## src/rtl/mips_multicycle_ctrl.sv

```systemverilog
// Moore control FSM for the multicycle MIPS datapath, with a retired-instruction counter.
// Optional feature macro CTRL_ILLEGAL_TRAP_EN: trap unknown Op/Funct into a sticky HALT state.
module mips_multicycle_ctrl #(
  parameter int CNT_WIDTH = 32
) (
  input  logic                 clk,
  input  logic                 rst,
  input  logic [5:0]           Op,
  input  logic [5:0]           Funct,
  output logic                 IorD,
  output logic                 MemWrite,
  output logic                 IRWrite,
  output logic                 PCWrite,
  output logic                 Branch,
  output logic                 PCSrc,
  output logic [2:0]           ALUControl,
  output logic [1:0]           ALUSrcB,
  output logic                 ALUSrcA,
  output logic                 RegWrite,
  output logic                 MemtoReg,
  output logic                 RegDst,
  output logic [3:0]           state_o,
  output logic [CNT_WIDTH-1:0] instr_cnt_o,
  output logic                 illegal_o
);

  typedef enum logic [3:0] {
    IDLE    = 4'd0,
    FETCH   = 4'd1,
    DECODE  = 4'd2,
    MEMADR  = 4'd3,
    MEMRD   = 4'd4,
    MEMWB   = 4'd5,
    MEMWR   = 4'd6,
    EXECUTE = 4'd7,
    ALUWB   = 4'd8,
    BRANCH  = 4'd9,
    ADDIEX  = 4'd10,
    ADDIWB  = 4'd11,
    HALT    = 4'd12
  } state_t;

  localparam logic [5:0] OP_RTYPE = 6'b000000;
  localparam logic [5:0] OP_LW    = 6'b100011;
  localparam logic [5:0] OP_SW    = 6'b101011;
  localparam logic [5:0] OP_BEQ   = 6'b000100;
  localparam logic [5:0] OP_ADDI  = 6'b001000;

  localparam logic [2:0] ALU_ADD = 3'b010;
  localparam logic [2:0] ALU_SUB = 3'b110;
  localparam logic [2:0] ALU_AND = 3'b000;
  localparam logic [2:0] ALU_OR  = 3'b001;
  localparam logic [2:0] ALU_SLT = 3'b111;

  state_t state, next_state;
  logic   retire;

  // Unknown function codes fall back to add; known flags whether the trap should fire.
  function automatic logic [3:0] funct_decode(input logic [5:0] f);
    case (f)
      6'b100000: funct_decode = {1'b1, ALU_ADD};
      6'b100010: funct_decode = {1'b1, ALU_SUB};
      6'b100100: funct_decode = {1'b1, ALU_AND};
      6'b100101: funct_decode = {1'b1, ALU_OR};
      6'b101010: funct_decode = {1'b1, ALU_SLT};
      default:   funct_decode = {1'b0, ALU_ADD};
    endcase
  endfunction

  always_ff @(posedge clk or posedge rst) begin
    if (rst) state <= IDLE;
    else     state <= next_state;
  end

  always_comb begin
    next_state = FETCH;
    IorD       = 1'b0;
    MemWrite   = 1'b0;
    IRWrite    = 1'b0;
    PCWrite    = 1'b0;
    Branch     = 1'b0;
    PCSrc      = 1'b0;
    ALUControl = ALU_ADD;
    ALUSrcB    = 2'b00;
    ALUSrcA    = 1'b0;
    RegWrite   = 1'b0;
    MemtoReg   = 1'b0;
    RegDst     = 1'b0;
    case (state)
      IDLE: next_state = FETCH;
      FETCH: begin
        ALUSrcB    = 2'b01;
        IRWrite    = 1'b1;
        PCWrite    = 1'b1;
        next_state = DECODE;
      end
      DECODE: begin
        // Speculatively compute the branch target into ALUOut.
        ALUSrcB = 2'b11;
        case (Op)
          OP_RTYPE:      next_state = EXECUTE;
          OP_LW, OP_SW:  next_state = MEMADR;
          OP_BEQ:        next_state = BRANCH;
          OP_ADDI:       next_state = ADDIEX;
`ifdef CTRL_ILLEGAL_TRAP_EN
          default:       next_state = HALT;
`else
          default:       next_state = FETCH;
`endif
        endcase
      end
      MEMADR: begin
        ALUSrcA    = 1'b1;
        ALUSrcB    = 2'b10;
        next_state = (Op == OP_LW) ? MEMRD : MEMWR;
      end
      MEMRD: begin
        IorD       = 1'b1;
        next_state = MEMWB;
      end
      MEMWB: begin
        MemtoReg = 1'b1;
        RegWrite = 1'b1;
      end
      MEMWR: begin
        IorD     = 1'b1;
        MemWrite = 1'b1;
      end
      EXECUTE: begin
        ALUSrcA    = 1'b1;
        ALUControl = funct_decode(Funct)[2:0];
`ifdef CTRL_ILLEGAL_TRAP_EN
        next_state = funct_decode(Funct)[3] ? ALUWB : HALT;
`else
        next_state = ALUWB;
`endif
      end
      ALUWB: begin
        RegDst   = 1'b1;
        RegWrite = 1'b1;
      end
      BRANCH: begin
        ALUSrcA    = 1'b1;
        ALUControl = ALU_SUB;
        Branch     = 1'b1;
        PCSrc      = 1'b1;
      end
      ADDIEX: begin
        ALUSrcA    = 1'b1;
        ALUSrcB    = 2'b10;
        next_state = ADDIWB;
      end
      ADDIWB: RegWrite = 1'b1;
`ifdef CTRL_ILLEGAL_TRAP_EN
      HALT: next_state = HALT;
`endif
      default: next_state = FETCH;
    endcase
  end

  assign state_o = state;

  // Every completing state returns to FETCH, so retirement is a pure state decode.
  assign retire = (state == MEMWB) || (state == MEMWR) || (state == ALUWB) ||
                  (state == BRANCH) || (state == ADDIWB);

  always_ff @(posedge clk or posedge rst) begin
    if (rst)         instr_cnt_o <= '0;
    else if (retire) instr_cnt_o <= instr_cnt_o + 1'b1;
  end

`ifdef CTRL_ILLEGAL_TRAP_EN
  always_ff @(posedge clk or posedge rst) begin
    if (rst)                                       illegal_o <= 1'b0;
    else if (next_state == HALT && state != HALT)  illegal_o <= 1'b1;
  end
`else
  assign illegal_o = 1'b0;
`endif

endmodule
```

## config.mk

```make
export PLATFORM = ihp-sg13g2
export DESIGN_NAME = mips_multicycle_ctrl
export DESIGN_NICKNAME = d
export VERILOG_FILES = /design/src/rtl/mips_multicycle_ctrl.sv
export SDC_FILE = /design/constraint.sdc
export NUM_CORES = 1
export LEC_CHECK = 0
export ABC_AREA = 1
export BUFFER_PORTS_ARGS = -buffer_cell sg13g2_buf_1
export CAP_MARGIN = 20
export CORE_MARGIN = 20
export CORE_UTILIZATION = 50
export CTS_BUF_LIST = sg13g2_buf_4 sg13g2_buf_8
export CTS_CLUSTER_DIAMETER = 40
export DETAILED_ROUTE_END_ITERATION = 8
export PLACE_DENSITY = 0.9
export SYNTH_ARGS = -nofsm -noshare
export SYNTH_HDL_FRONTEND = slang
export SYNTH_SLANG_ARGS = --single-unit
```

## constraint.sdc

```tcl
create_clock -name clk -period 4.18 [get_ports clk]
set_input_delay 0.836 -clock clk [delete_from_list [all_inputs] [get_ports clk]]
set_output_delay 0.836 -clock clk [all_outputs]
set_load 0.005 [all_outputs]
```

==> Yosys cells after proc, flatten, opt, wreduce, memory -nomap -nowiden <==
Index checks and enable logic that the tools add are counted.
{ "totals": {"wordCells": 47, "regBits": 36, "in_bits": 14} }
{ "op_classes": {"n_eq_ne": 20, "n_addsub": 1, "reduce_logical": 10, "n_mux": 14} }
{ "ops": {"columns": ["op", "count"], "rows": [
  ["6-bit == test, second input constant", 7],
  ["32-bit by 1-bit adder with 32-bit output, second input constant", 1],
  ["4-bit one-hot mux with 6 select lines", 1],
  ["4-bit by 3-bit == test with 1-bit output, second input constant", 4],
  ["4-bit == test, second input constant", 4],
  ["4-bit one-hot mux with 4 select lines", 1],
  ["3-bit one-hot mux with 5 select lines", 1],
  ["4-bit by 2-bit == test with 1-bit output, second input constant", 2],
  ["1-bit 2-to-1 mux", 8],
  ["6-bit by 3-bit == test with 1-bit output, second input constant", 1],
  ["6-bit by 4-bit == test with 1-bit output, second input constant", 1],
  ["6-bit logical NOT", 1],
  ["2-bit one-hot mux with 3 select lines", 1],
  ["3-bit one-hot mux with 2 select lines", 1],
  ["2-bit OR reduction", 3],
  ["4-bit by 1-bit == test with 1-bit output, second input constant", 1],
  ["1-bit logical OR", 4],
  ["4-bit OR reduction", 1],
  ["3-bit OR reduction", 1],
  ["2-bit 2-to-1 mux", 1]
]} }

==> Longest topological paths before layout <==
Gate-level depths: netlist (run 1).
{ "depth": {"depth_word": 5, "depth_mapped": 15} }

==> Worst setup path after synthesis (run 1) <==
OpenSTA, ideal clock, no wires.
{ "synth_timing": {"kind": "input port to output port", "start": "in Funct[5]", "end": "out ALUControl[0]", "n_path_buf": 0, "arrival_ns": 1.211, "stages": 4, "required_ns": 3.344, "slack_ns": 2.133, "cell_sequence": "nor2b_1 -> nand4_1 -> nand2b_1 -> o21ai_1"} }
{ "synth_via": {"elab_chain_len": 3, "elab_cells_between_ends": 7, "cone_classes": "eq/ne: 5; mux: 2"} }
{ "synth_lines": {"columns": ["item", "line", "text"], "rows": [
  ["start: declaration", "9", "input logic [5:0] Funct,"],
  ["6-bit == test", "60", "case (f)"],
  ["3-bit one-hot mux with 5 select lines (*)", "60", null],
  ["3-bit one-hot mux with 2 select lines (*)", "89", "case (state)"],
  ["end: declaration", "16", "output logic [2:0] ALUControl,"]
]} }
Mark *: on every way between the ends. The rest lies on a longest branch, timed or not.

==> Final worst setup path (run 1) <==
Same ends and word-level chain as after synthesis.

==> results of run 1 <==
==> logic make-up (layout without fill, tap and decap cells) <==
family / after synthesis / in the layout / share of synthesized area (%)
DFF: 36 / 36 / 53.58
AOI/OAI and AO/OA: 20 / 20 / 5.623
and+or+nand+nor: 101 / 101 / 26.96
other: 1 / 1 / 0.2205
xor gates and xnor gates: 16 / 16 / 7.056
buffers and inverters: 36 / 115 / 6.560
==> per-stage QoR <==
stage	hold WS, ps	setup WS (ps)	total power [uW]	instances	area (sq um)
4_1_cts	293.1	1949	881.8	289	3923
5_1_grt	305.0	1874	920.6	289	3923
2_1_floorplan	277.7	2133	648.6	210	3291
3_5_place_dp	282.3	1949	723.5	276	3770
3_3_place_gp	282.3	1979	718.6	276	3770
6_report	291.0	1952	872.4	289	3923
==> how the worst min path moves through the flow <==
stage	end	cells after the start	startpoint
after floorplan	instr_cnt_o[15]$_DFFE_PP0P_	1	instr_cnt_o[15]$_DFFE_PP0P_
after global placement	instr_cnt_o[27]$_DFFE_PP0P_	1	instr_cnt_o[27]$_DFFE_PP0P_
after detailed placement	instr_cnt_o[9]$_DFFE_PP0P_	1	instr_cnt_o[9]$_DFFE_PP0P_
after CTS	instr_cnt_o[9]$_DFFE_PP0P_	1	instr_cnt_o[9]$_DFFE_PP0P_
after global routing	instr_cnt_o[9]$_DFFE_PP0P_	1	instr_cnt_o[9]$_DFFE_PP0P_
final	instr_cnt_o[9]$_DFFE_PP0P_	1	instr_cnt_o[9]$_DFFE_PP0P_
==> power groups by stage <==
stage	sequential [uW]	clock (uW)	combinational (uW)
after floorplan	552	0	96.8
after global placement	556	0	163
after detailed placement	558	0	166
after CTS	552	163	167
after global routing	555	178	187
final	552	158	163
==> worst max-delay path, stage by stage <==
cell and delay, ps:
buf_1 50, nor2b_1 120, nand4_1 150, nand2b_1 110, o21ai_1 40, buf_1 90
==> metal layers <==
layer	wire length, microns	GRT usage (%)	vias to the layer above	share of wire (%)
Metal3	2532	8.848	15	42
Metal5	0	0	-	0
Metal1	-	-	842	-
Metal2	3456	16.22	596	57
Metal4	81	0	0	1.3
==> flip-flops by register name, summed over array words and instances (netlist names) <==
register and count:
instr_cnt_o 32, state_o 4
==> cell type report <==
cell class	count	area share, %
clock buffer	9	3.330
clock inverter	4	0.5550
multi-input combinational	137	33.26
timing repair buffer	69	12.77
inverter	33	4.949
sequential	36	44.96
tie	1	0.1850
==> Yosys cell counts <==
cell type | n | area, sq um
nor2_2 | 4 | 43.55
inv_1 | 29 | 157.9
and2_1 | 3 | 27.22
nand2b_1 | 3 | 27.22
nor2_1 | 27 | 196.0
nor3_1 | 4 | 36.29
nand4_1 | 6 | 65.32
nand3_1 | 9 | 81.65
a21o_1 | 1 | 12.70
nor2b_1 | 10 | 90.72
xnor2_1 | 13 | 188.7
xor2_1 | 3 | 43.55
nand2_2 | 6 | 65.32
o21ai_1 | 7 | 63.50
and4_1 | 1 | 14.52
nand2_1 | 23 | 166.9
buf_1 | 3 | 21.77
inv_4 | 2 | 21.77
a21oi_1 | 12 | 108.9
dfrbpq_1 | 36 | 1764
nor3_2 | 3 | 48.99
nand3b_1 | 1 | 12.70
inv_2 | 2 | 14.52
tielo | 1 | 7.258
nor4_1 | 1 | 10.89
==> metrics.yaml, run 1 <==
floorplan:
  row_count: 20
  core-area_sq_mm: 0.006096
  ios: 66
  die-height_microns: 121.1
  fp.dieW_microns: 121.1
  initial_core_util_pct: 53.99
  nWellTaps: 0
  dieArea_sq_mm: 0.01467
grt:
  grt_pass1_vias: 1497
  grt_remaining_overflow: 0
  grt_pass1_wl_mm: 9.561
  grt_max_degree: 9
  antenna_found_initial: 0
  grt_use_total_pct: 6.037
setup_path:
  r2r_slack_ps: 2600
  rr_worst_depth: 11
  crit_path_start_kind: "primary input"
  worstPathArrival_ps: 1390
  critPathCaptureType: "primary output"
  r2r-end: "instr_cnt_o[31]$_DFFE_PP0P_"
  crit_type: "in2out"
  crit_path_start: "Funct[5]"
  crit_fanout: 2
  critPathRequiredTime_ps: 3340
  crit_end: "ALUControl[0]"
  r2r-start: "state_o[0]$_DFF_PP0_"
placed_design:
  place_congestion: 0.5427
  portBuffers: 64
  dpl.hpwl_mm: 5.158
clock_tree:
  cts_tree: "done"
  cts_hold_buffers: 0
  clock-sinks: 36
  cts_setup_buffers: 0
  clockBufferDepth: 2
  post_cts_resized: 0
  cts-root-buf: "buf_4"
  clk_pin_slew_ps: 40
  worstSkewPairLatency_ps: 220
  htree_levels: 3
  cts_buffers: 9
sta:
  skew_ps: 8.214
  hold_viol: 0
  setup_viol: 0
  worst_pin_slew_ps: 279.5
  fin_crit_sh_pct: 53.30
  tns_ps: 0
  slew_viol_final: 0
  fmax_ghz: 0.4488
  rsz0062_at_grt: "false"
  drv_fanout: 0
  slew_headroom_pct: 88.85
  fin_crit_ps: 2228
detailed_routing:
  drc: 0
  viasPerCell: 5.028
  drt_iter0_drc: 68
  firstDrtPassIters: 4
  final_antenna_net_count: 0
  wire_per_inst_microns: 21.00
  vias: 1453
  drt-total-wl_mm: 6.069
yosys:
  synth_cells: 210
  ys_types: 25
  syn_avg_cell_area_sq_um: 15.67
  syn-num-nets: 224
  yosysWarnings: 1
  syn-cell-area_sq_mm: 0.003291
  synth-seq-cells: 36
  seq_area_frac_synth_pct: 53.58
finish:
  syn_to_final_growth_pct: 19.18
  mostFrequentLayoutCell: "buf_1"
  drive_above_1_share_pct: 8.997
  utilization_pct: 64.35
  antenna_cells: 0
  multi_input_comb_area_sq_mm: 0.001305
  nets: 301
  num-fill-cells: 324
  most-common-layout-cells: "buf_1, dfrbpq_1, inv_1, nor2_1, nand2_1"
  final-seq-area_sq_mm: 0.001764
power_and_ir_drop:
  swShare_pct: 23.22
  comb_power_share_pct: 18.7
  cellLeakagePower_uw: 0.1526
  ir_drop_v: 0.002617
  intPower_uw: 669.7
  seq_power_share_pct: 63.2
  p_per_area_mw_per_mm2: 222.4
  pwr-share-clk_pct: 18.1
  switchingPower_uw: 202.6
outcome:
  status: "completed"
run:
  drv_cap: 0
min_path:
  hp-class: "reg2reg"
No activity file was read; power rests on OpenSTA's default activity.
==> run 2: changes to the inputs <==
- clock period: 4.18 -> 2.26 ns (I/O delays scaled with it)
==> run 2 against run 1 <==
Cell area decreased by 0.14%. Die area did not move. Via count up 3.4%. Critical path depth stayed put. Hold slack improved by 2.8 ps. Clock-buffer cell count is the same. Non-clock buffer count down 1. Critical path type is now reg2out. Critical endpoint unchanged.
==> metrics.yaml, run 2 (same netlist as run 1, synthesis figures left out) <==
outcome:
  status: "completed"
placed_design:
  dpl_cell_area_sq_mm: 0.003765
  dpl.hpwl_mm: 5.190
  portBuffers: 64
  place_congestion: 0.5507
  pre_cts_ws_ps: 702.5
  dp_cells: 275
floorplan:
  die-height_microns: 121.1
  row_count: 20
  dieArea_sq_mm: 0.01467
  core-area_sq_mm: 0.006096
  fp.dieW_microns: 121.1
  ios: 66
  initial_core_util_pct: 53.99
  nWellTaps: 0
power_and_ir_drop:
  ir_drop_v: 0.004829
  p_per_area_mw_per_mm2: 413.1
  cellLeakagePower_uw: 0.1505
sta:
  rsz0062_at_grt: "false"
  fin_ws_ps: 646.2
  worst_pin_slew_ps: 250.3
  tns_ps: 0
  skew_ps: 5.181
  slew_viol_final: 0
  hold_viol: 0
  drv_fanout: 0
  fin_crit_ps: 1614
  fmax_ghz: 0.6196
  setup_viol: 0
  fin_crit_sh_pct: 71.41
  slew_headroom_pct: 90.02
finish:
  design_area_sq_mm: 0.003917
  syn_to_final_growth_pct: 19.02
  multi_input_comb_area_sq_mm: 0.001305
  largest_register: "instr_cnt_o"
  num-fill-cells: 327
  mostFrequentLayoutCell: "buf_1"
  instances_no_fill: 288
  final-seq-area_sq_mm: 0.001764
  largest_reg_flops: 32
  most-common-layout-cells: "buf_1, dfrbpq_1, inv_1, nor2_1, nand2_1"
  drive_above_1_share_pct: 9.375
  nets: 300
  antenna_cells: 0
grt:
  antenna_found_initial: 0
  grt_max_degree: 9
  grt_pass1_wl_mm: 9.784
  grt_remaining_overflow: 0
  grt_use_total_pct: 6.236
  grt_pass1_vias: 1487
detailed_routing:
  wire_per_inst_microns: 21.84
  firstDrtPassIters: 4
  final_antenna_net_count: 0
  wirelength_metal2_mm: 3.594
  wl_metal4_microns: 71
  drc: 0
  metal3_length_mm: 2.624
  viasPerCell: 5.219
  drt_iter0_drc: 75
  vias: 1503
  drt-total-wl_mm: 6.290
clock_tree:
  clockBufferDepth: 2
  post_cts_resized: 0
  cts_hold_buffers: 0
  cts-root-buf: "buf_4"
  clock-sinks: 36
  cts_setup_buffers: 0
  clk_pin_slew_ps: 40
  worstSkewPairLatency_ps: 220
  cts_buffers: 9
  htree_levels: 3
  cts_tree: "done"
run:
  drv_cap: 0
setup_path:
  worstPathArrival_ps: 1160
  critPathRequiredTime_ps: 1810
  crit_type: "reg2out"
  critPathCaptureType: "primary output"
  crit_path_start_kind: "flip-flop"
  crit_fanout: 6
min_path:
  hp-class: "reg2reg"
## run 2: cell count changes in the layout (fill, tap and decap cells not counted)
cell / before / now
buf_1: 69 / 67
buf_2: 0 / 1
## run 2: worst paths after layout
path / slack [ps] / to / cells after the start / start
max in group asynchronous: 1210 / instr_cnt_o[11]$_DFFE_PP0P_ / 4 / rst
min reg2reg: 290 / instr_cnt_o[9]$_DFFE_PP0P_ / 1 / instr_cnt_o[9]$_DFFE_PP0P_
min: 290 / instr_cnt_o[9]$_DFFE_PP0P_ / 1 / instr_cnt_o[9]$_DFFE_PP0P_
max: 650 / ALUControl[0] / 6 / state_o[0]$_DFF_PP0_
max reg2reg: 690 / instr_cnt_o[31]$_DFFE_PP0P_ / 11 / state_o[0]$_DFF_PP0_
min in group asynchronous: 580 / state_o[1]$_DFF_PP0_ / 2 / rst
## run 2: where the power goes
group / internal (uW) / switching, uW
combinational: 127 / 174
sequential: 960 / 59.4
clock: 151 / 147
## run 2: stage by stage
step,hold slack [ps],total power (uW),utilization [%]
after global routing,317.2,1701,64.26
after floorplan,277.7,1200,-
final,293.8,1618,64.26
after detailed placement,286.9,1336,61.76
after CTS,298.5,1636,64.26
after global placement,282.7,1325,61.76
## run 2: cell type report
type / count / share of cell area [%]
flip-flops and latches: 36 / 45.02
multi-input cells: 137 / 33.30
repair buffers: 68 / 12.64
inverters: 33 / 4.956
clock buffers: 9 / 3.335
clock inverters: 4 / 0.5558
tie cells: 1 / 0.1853
## run 2: metal layers
| metal | part of all wire (%) | GRT usage [%] | up-vias |
|---|---|---|---|
| Metal2 | 57 | 16.81 | 637 |
| Metal1 | - | - | 846 |
| Metal5 | 0 | 0 | - |
| Metal4 | 1.1 | 0 | 0 |
| Metal3 | 42 | 9.098 | 20 |
## run 2: critical path, cell delays in order, from the launching register on
cell      delay [ps]
dfrbpq_1         270
nand2_1          140
nor2_1           140
nand4_1          150
nand2b_1         120
o21ai_1           40
buf_1             90
==> run 3: changes to the inputs <==
- ABC_AREA: 1 -> 0
- PLACE_DENSITY: 0.9 -> 0.89
- clock period: 2.26 -> 1.5 ns (I/O delays scaled with it)
==> run 3 against run 2 <==
Clock skew rose by 0.57 ps. Core utilization fell by 1.4 points. Global-route usage fell by 0.38 points. Largest cell class unchanged.
==> metrics.yaml, run 3 <==
sta:
  hold_viol: 0
  drv_fanout: 0
  slew_viol_final: 0
  fmax_ghz: 0.7211
  slew_headroom_pct: 91.23
  worst_pin_slew_ps: 219.9
  setup_viol: 0
  skew_ps: 5.755
  fin_crit_sh_pct: 92.45
  fin_crit_ps: 1387
  rsz0062_at_grt: "true"
  tns_ps: 0
power_and_ir_drop:
  intPower_uw: 1883
  comb_power_share_pct: 19.5
  ir_drop_v: 0.004530
  swShare_pct: 22.18
  seq_power_share_pct: 62.4
  p_per_area_mw_per_mm2: 584.1
  pwr-share-clk_pct: 18.2
  switchingPower_uw: 536.5
  cellLeakagePower_uw: 0.1733
  power_uw: 2419
floorplan:
  core-area_sq_mm: 0.006592
  dieArea_sq_mm: 0.01528
  nWellTaps: 0
  row_count: 21
  die-height_microns: 123.6
  ios: 66
  fp.dieW_microns: 123.6
  initial_core_util_pct: 53.04
finish:
  mostFrequentLayoutCell: "buf_1"
  utilization_pct: 62.84
  instances_no_fill: 293
  largest_register: "instr_cnt_o"
  largest_reg_flops: 32
  syn_to_final_growth_pct: 18.47
  most-common-layout-cells: "buf_1, dfrbpq_1, inv_1, nor2_1, xor2_1"
  antenna_cells: 0
  nets: 305
  drive_above_1_share_pct: 7.509
yosys:
  syn-cell-area_sq_mm: 0.003496
  ys_types: 28
  yosysWarnings: 1
  syn_avg_cell_area_sq_um: 16.81
  syn-num-nets: 222
  synth_common_cells: "dfrbpq_1, inv_1, nor2_1"
  seq_area_frac_synth_pct: 50.44
  synthTopCellsByArea: "dfrbpq_1, xor2_1, xnor2_1"
  synth_top_area_share_pct: 50.44
  synth_top_area_cell: "dfrbpq_1"
  synth-seq-cells: 36
  synth_ff_type: "dfrbpq_1"
  synth_most_common_cell: "dfrbpq_1"
  synth_cells: 208
grt:
  grt_use_total_pct: 5.860
  grt_max_degree: 9
  grt_remaining_overflow: 0
  grt_pass1_wl_mm: 10.02
  grt_pass1_vias: 1595
  antenna_found_initial: 0
detailed_routing:
  wire_per_inst_microns: 21.83
  drt_iter0_drc: 70
  firstDrtPassIters: 4
  drc: 0
  drt-total-wl_mm: 6.397
  wl_metal4_microns: 62
  metal3_length_mm: 2.555
  vias: 1575
  viasPerCell: 5.375
  top_layer_used: "Metal4"
  final_antenna_net_count: 0
  wirelength_metal2_mm: 3.779
setup_path:
  crit_fanout: 7
  critPathCaptureType: "primary output"
  crit_type: "reg2out"
  critPathRequiredTime_ps: 1200
  crit_path_start_kind: "flip-flop"
  worstPathArrival_ps: 1090
placed_design:
  dp_cells: 279
  place_congestion: 0.5571
  dpl.hpwl_mm: 5.373
  portBuffers: 64
clock_tree:
  clockBufferDepth: 2
  cts-root-buf: "buf_4"
  clk_pin_slew_ps: 40
  cts_tree: "done"
  cts_buffers: 9
  clock-sinks: 36
  htree_levels: 3
  worstSkewPairLatency_ps: 220
min_path:
  hp-class: "reg2reg"
run:
  drv_cap: 0
outcome:
  status: "completed"
run 3: power by group through the flow:
stage | logic, uW | clock network [uW] | registers [uW]
floorplan | 299 | 0 | 1510
global placement | 460 | 0 | 1520
detailed placement | 466 | 0 | 1520
CTS | 468 | 450 | 1510
global route | 531 | 484 | 1520
finish | 471 | 439 | 1510
run 3: cell families (layout without fill, tap and decap cells):
logic type / Yosys count / in the layout / synth area share, %
AOI/OAI and AO/OA: 13 / 13 / 3.631
buffers and inverters: 34 / 119 / 7.006
xor gates and xnor gates: 32 / 32 / 13.29
other: 1 / 1 / 0.2076
and+or+nand+nor: 92 / 92 / 25.43
DFF: 36 / 36 / 50.44
run 3: path summary, 6_finish.rpt:
check,from,to,slack (ps),cells after the start
worst max-delay path,state_o[3]$_DFF_PP0_,ALUControl[2],110,6
worst min-delay path,instr_cnt_o[31]$_DFFE_PP0P_,instr_cnt_o[31]$_DFFE_PP0P_,280,1
worst max register to register,state_o[0]$_DFF_PP0_,instr_cnt_o[19]$_DFFE_PP0P_,170,6
worst min register to register,instr_cnt_o[31]$_DFFE_PP0P_,instr_cnt_o[31]$_DFFE_PP0P_,280,1
max in group asynchronous,rst,instr_cnt_o[16]$_DFFE_PP0P_,720,4
min in group asynchronous,rst,instr_cnt_o[22]$_DFFE_PP0P_,380,2
run 3: per-layer routing:
metal   GRT usage, %  vias up
Metal5             0        -
Metal3         8.108       21
Metal4             0        0
Metal2         16.40      683
Metal1             -      871
run 3: critical path, stage by stage, from the launching register on:
cell and delay [ps]:
dfrbpq_2 210, nand2b_1 110, buf_2 100, or4_1 210, nand2b_1 100, nand2b_1 50, buf_1 80
run 3: cell type report:
class / instances / area [sq um]
tie cells: 1 / 7.258
clock buffers: 9 / 130.6
multi-input cells: 137 / 1484
flip-flops and latches: 36 / 1767
repair buffers: 83 / 606.0
fillers: 334 / 2449
inverters: 23 / 125.2
clock inverters: 4 / 21.77
run 3: repair_timing:
item                       4_1_cts  5_1_grt
hold buffers                     0        0
setup buffers                    0        1
setup endpoints to repair        0        5
gates resized for setup          0        5
run 3: per-stage QoR:
| step | instance area (sq um) | worst slack (ps) | hold WS, ps |
|---|---|---|---|
| 3_5_place_dp | 3972 | 97.31 | 272.3 |
| 5_1_grt | 4142 | -4.649 | 298.5 |
| 3_3_place_gp | 3972 | 185.7 | 269.9 |
| 6_report | 4142 | 113.2 | 275.8 |
| 2_1_floorplan | 3496 | 357.9 | 263.5 |
| 4_1_cts | 4124 | 49.10 | 282.6 |
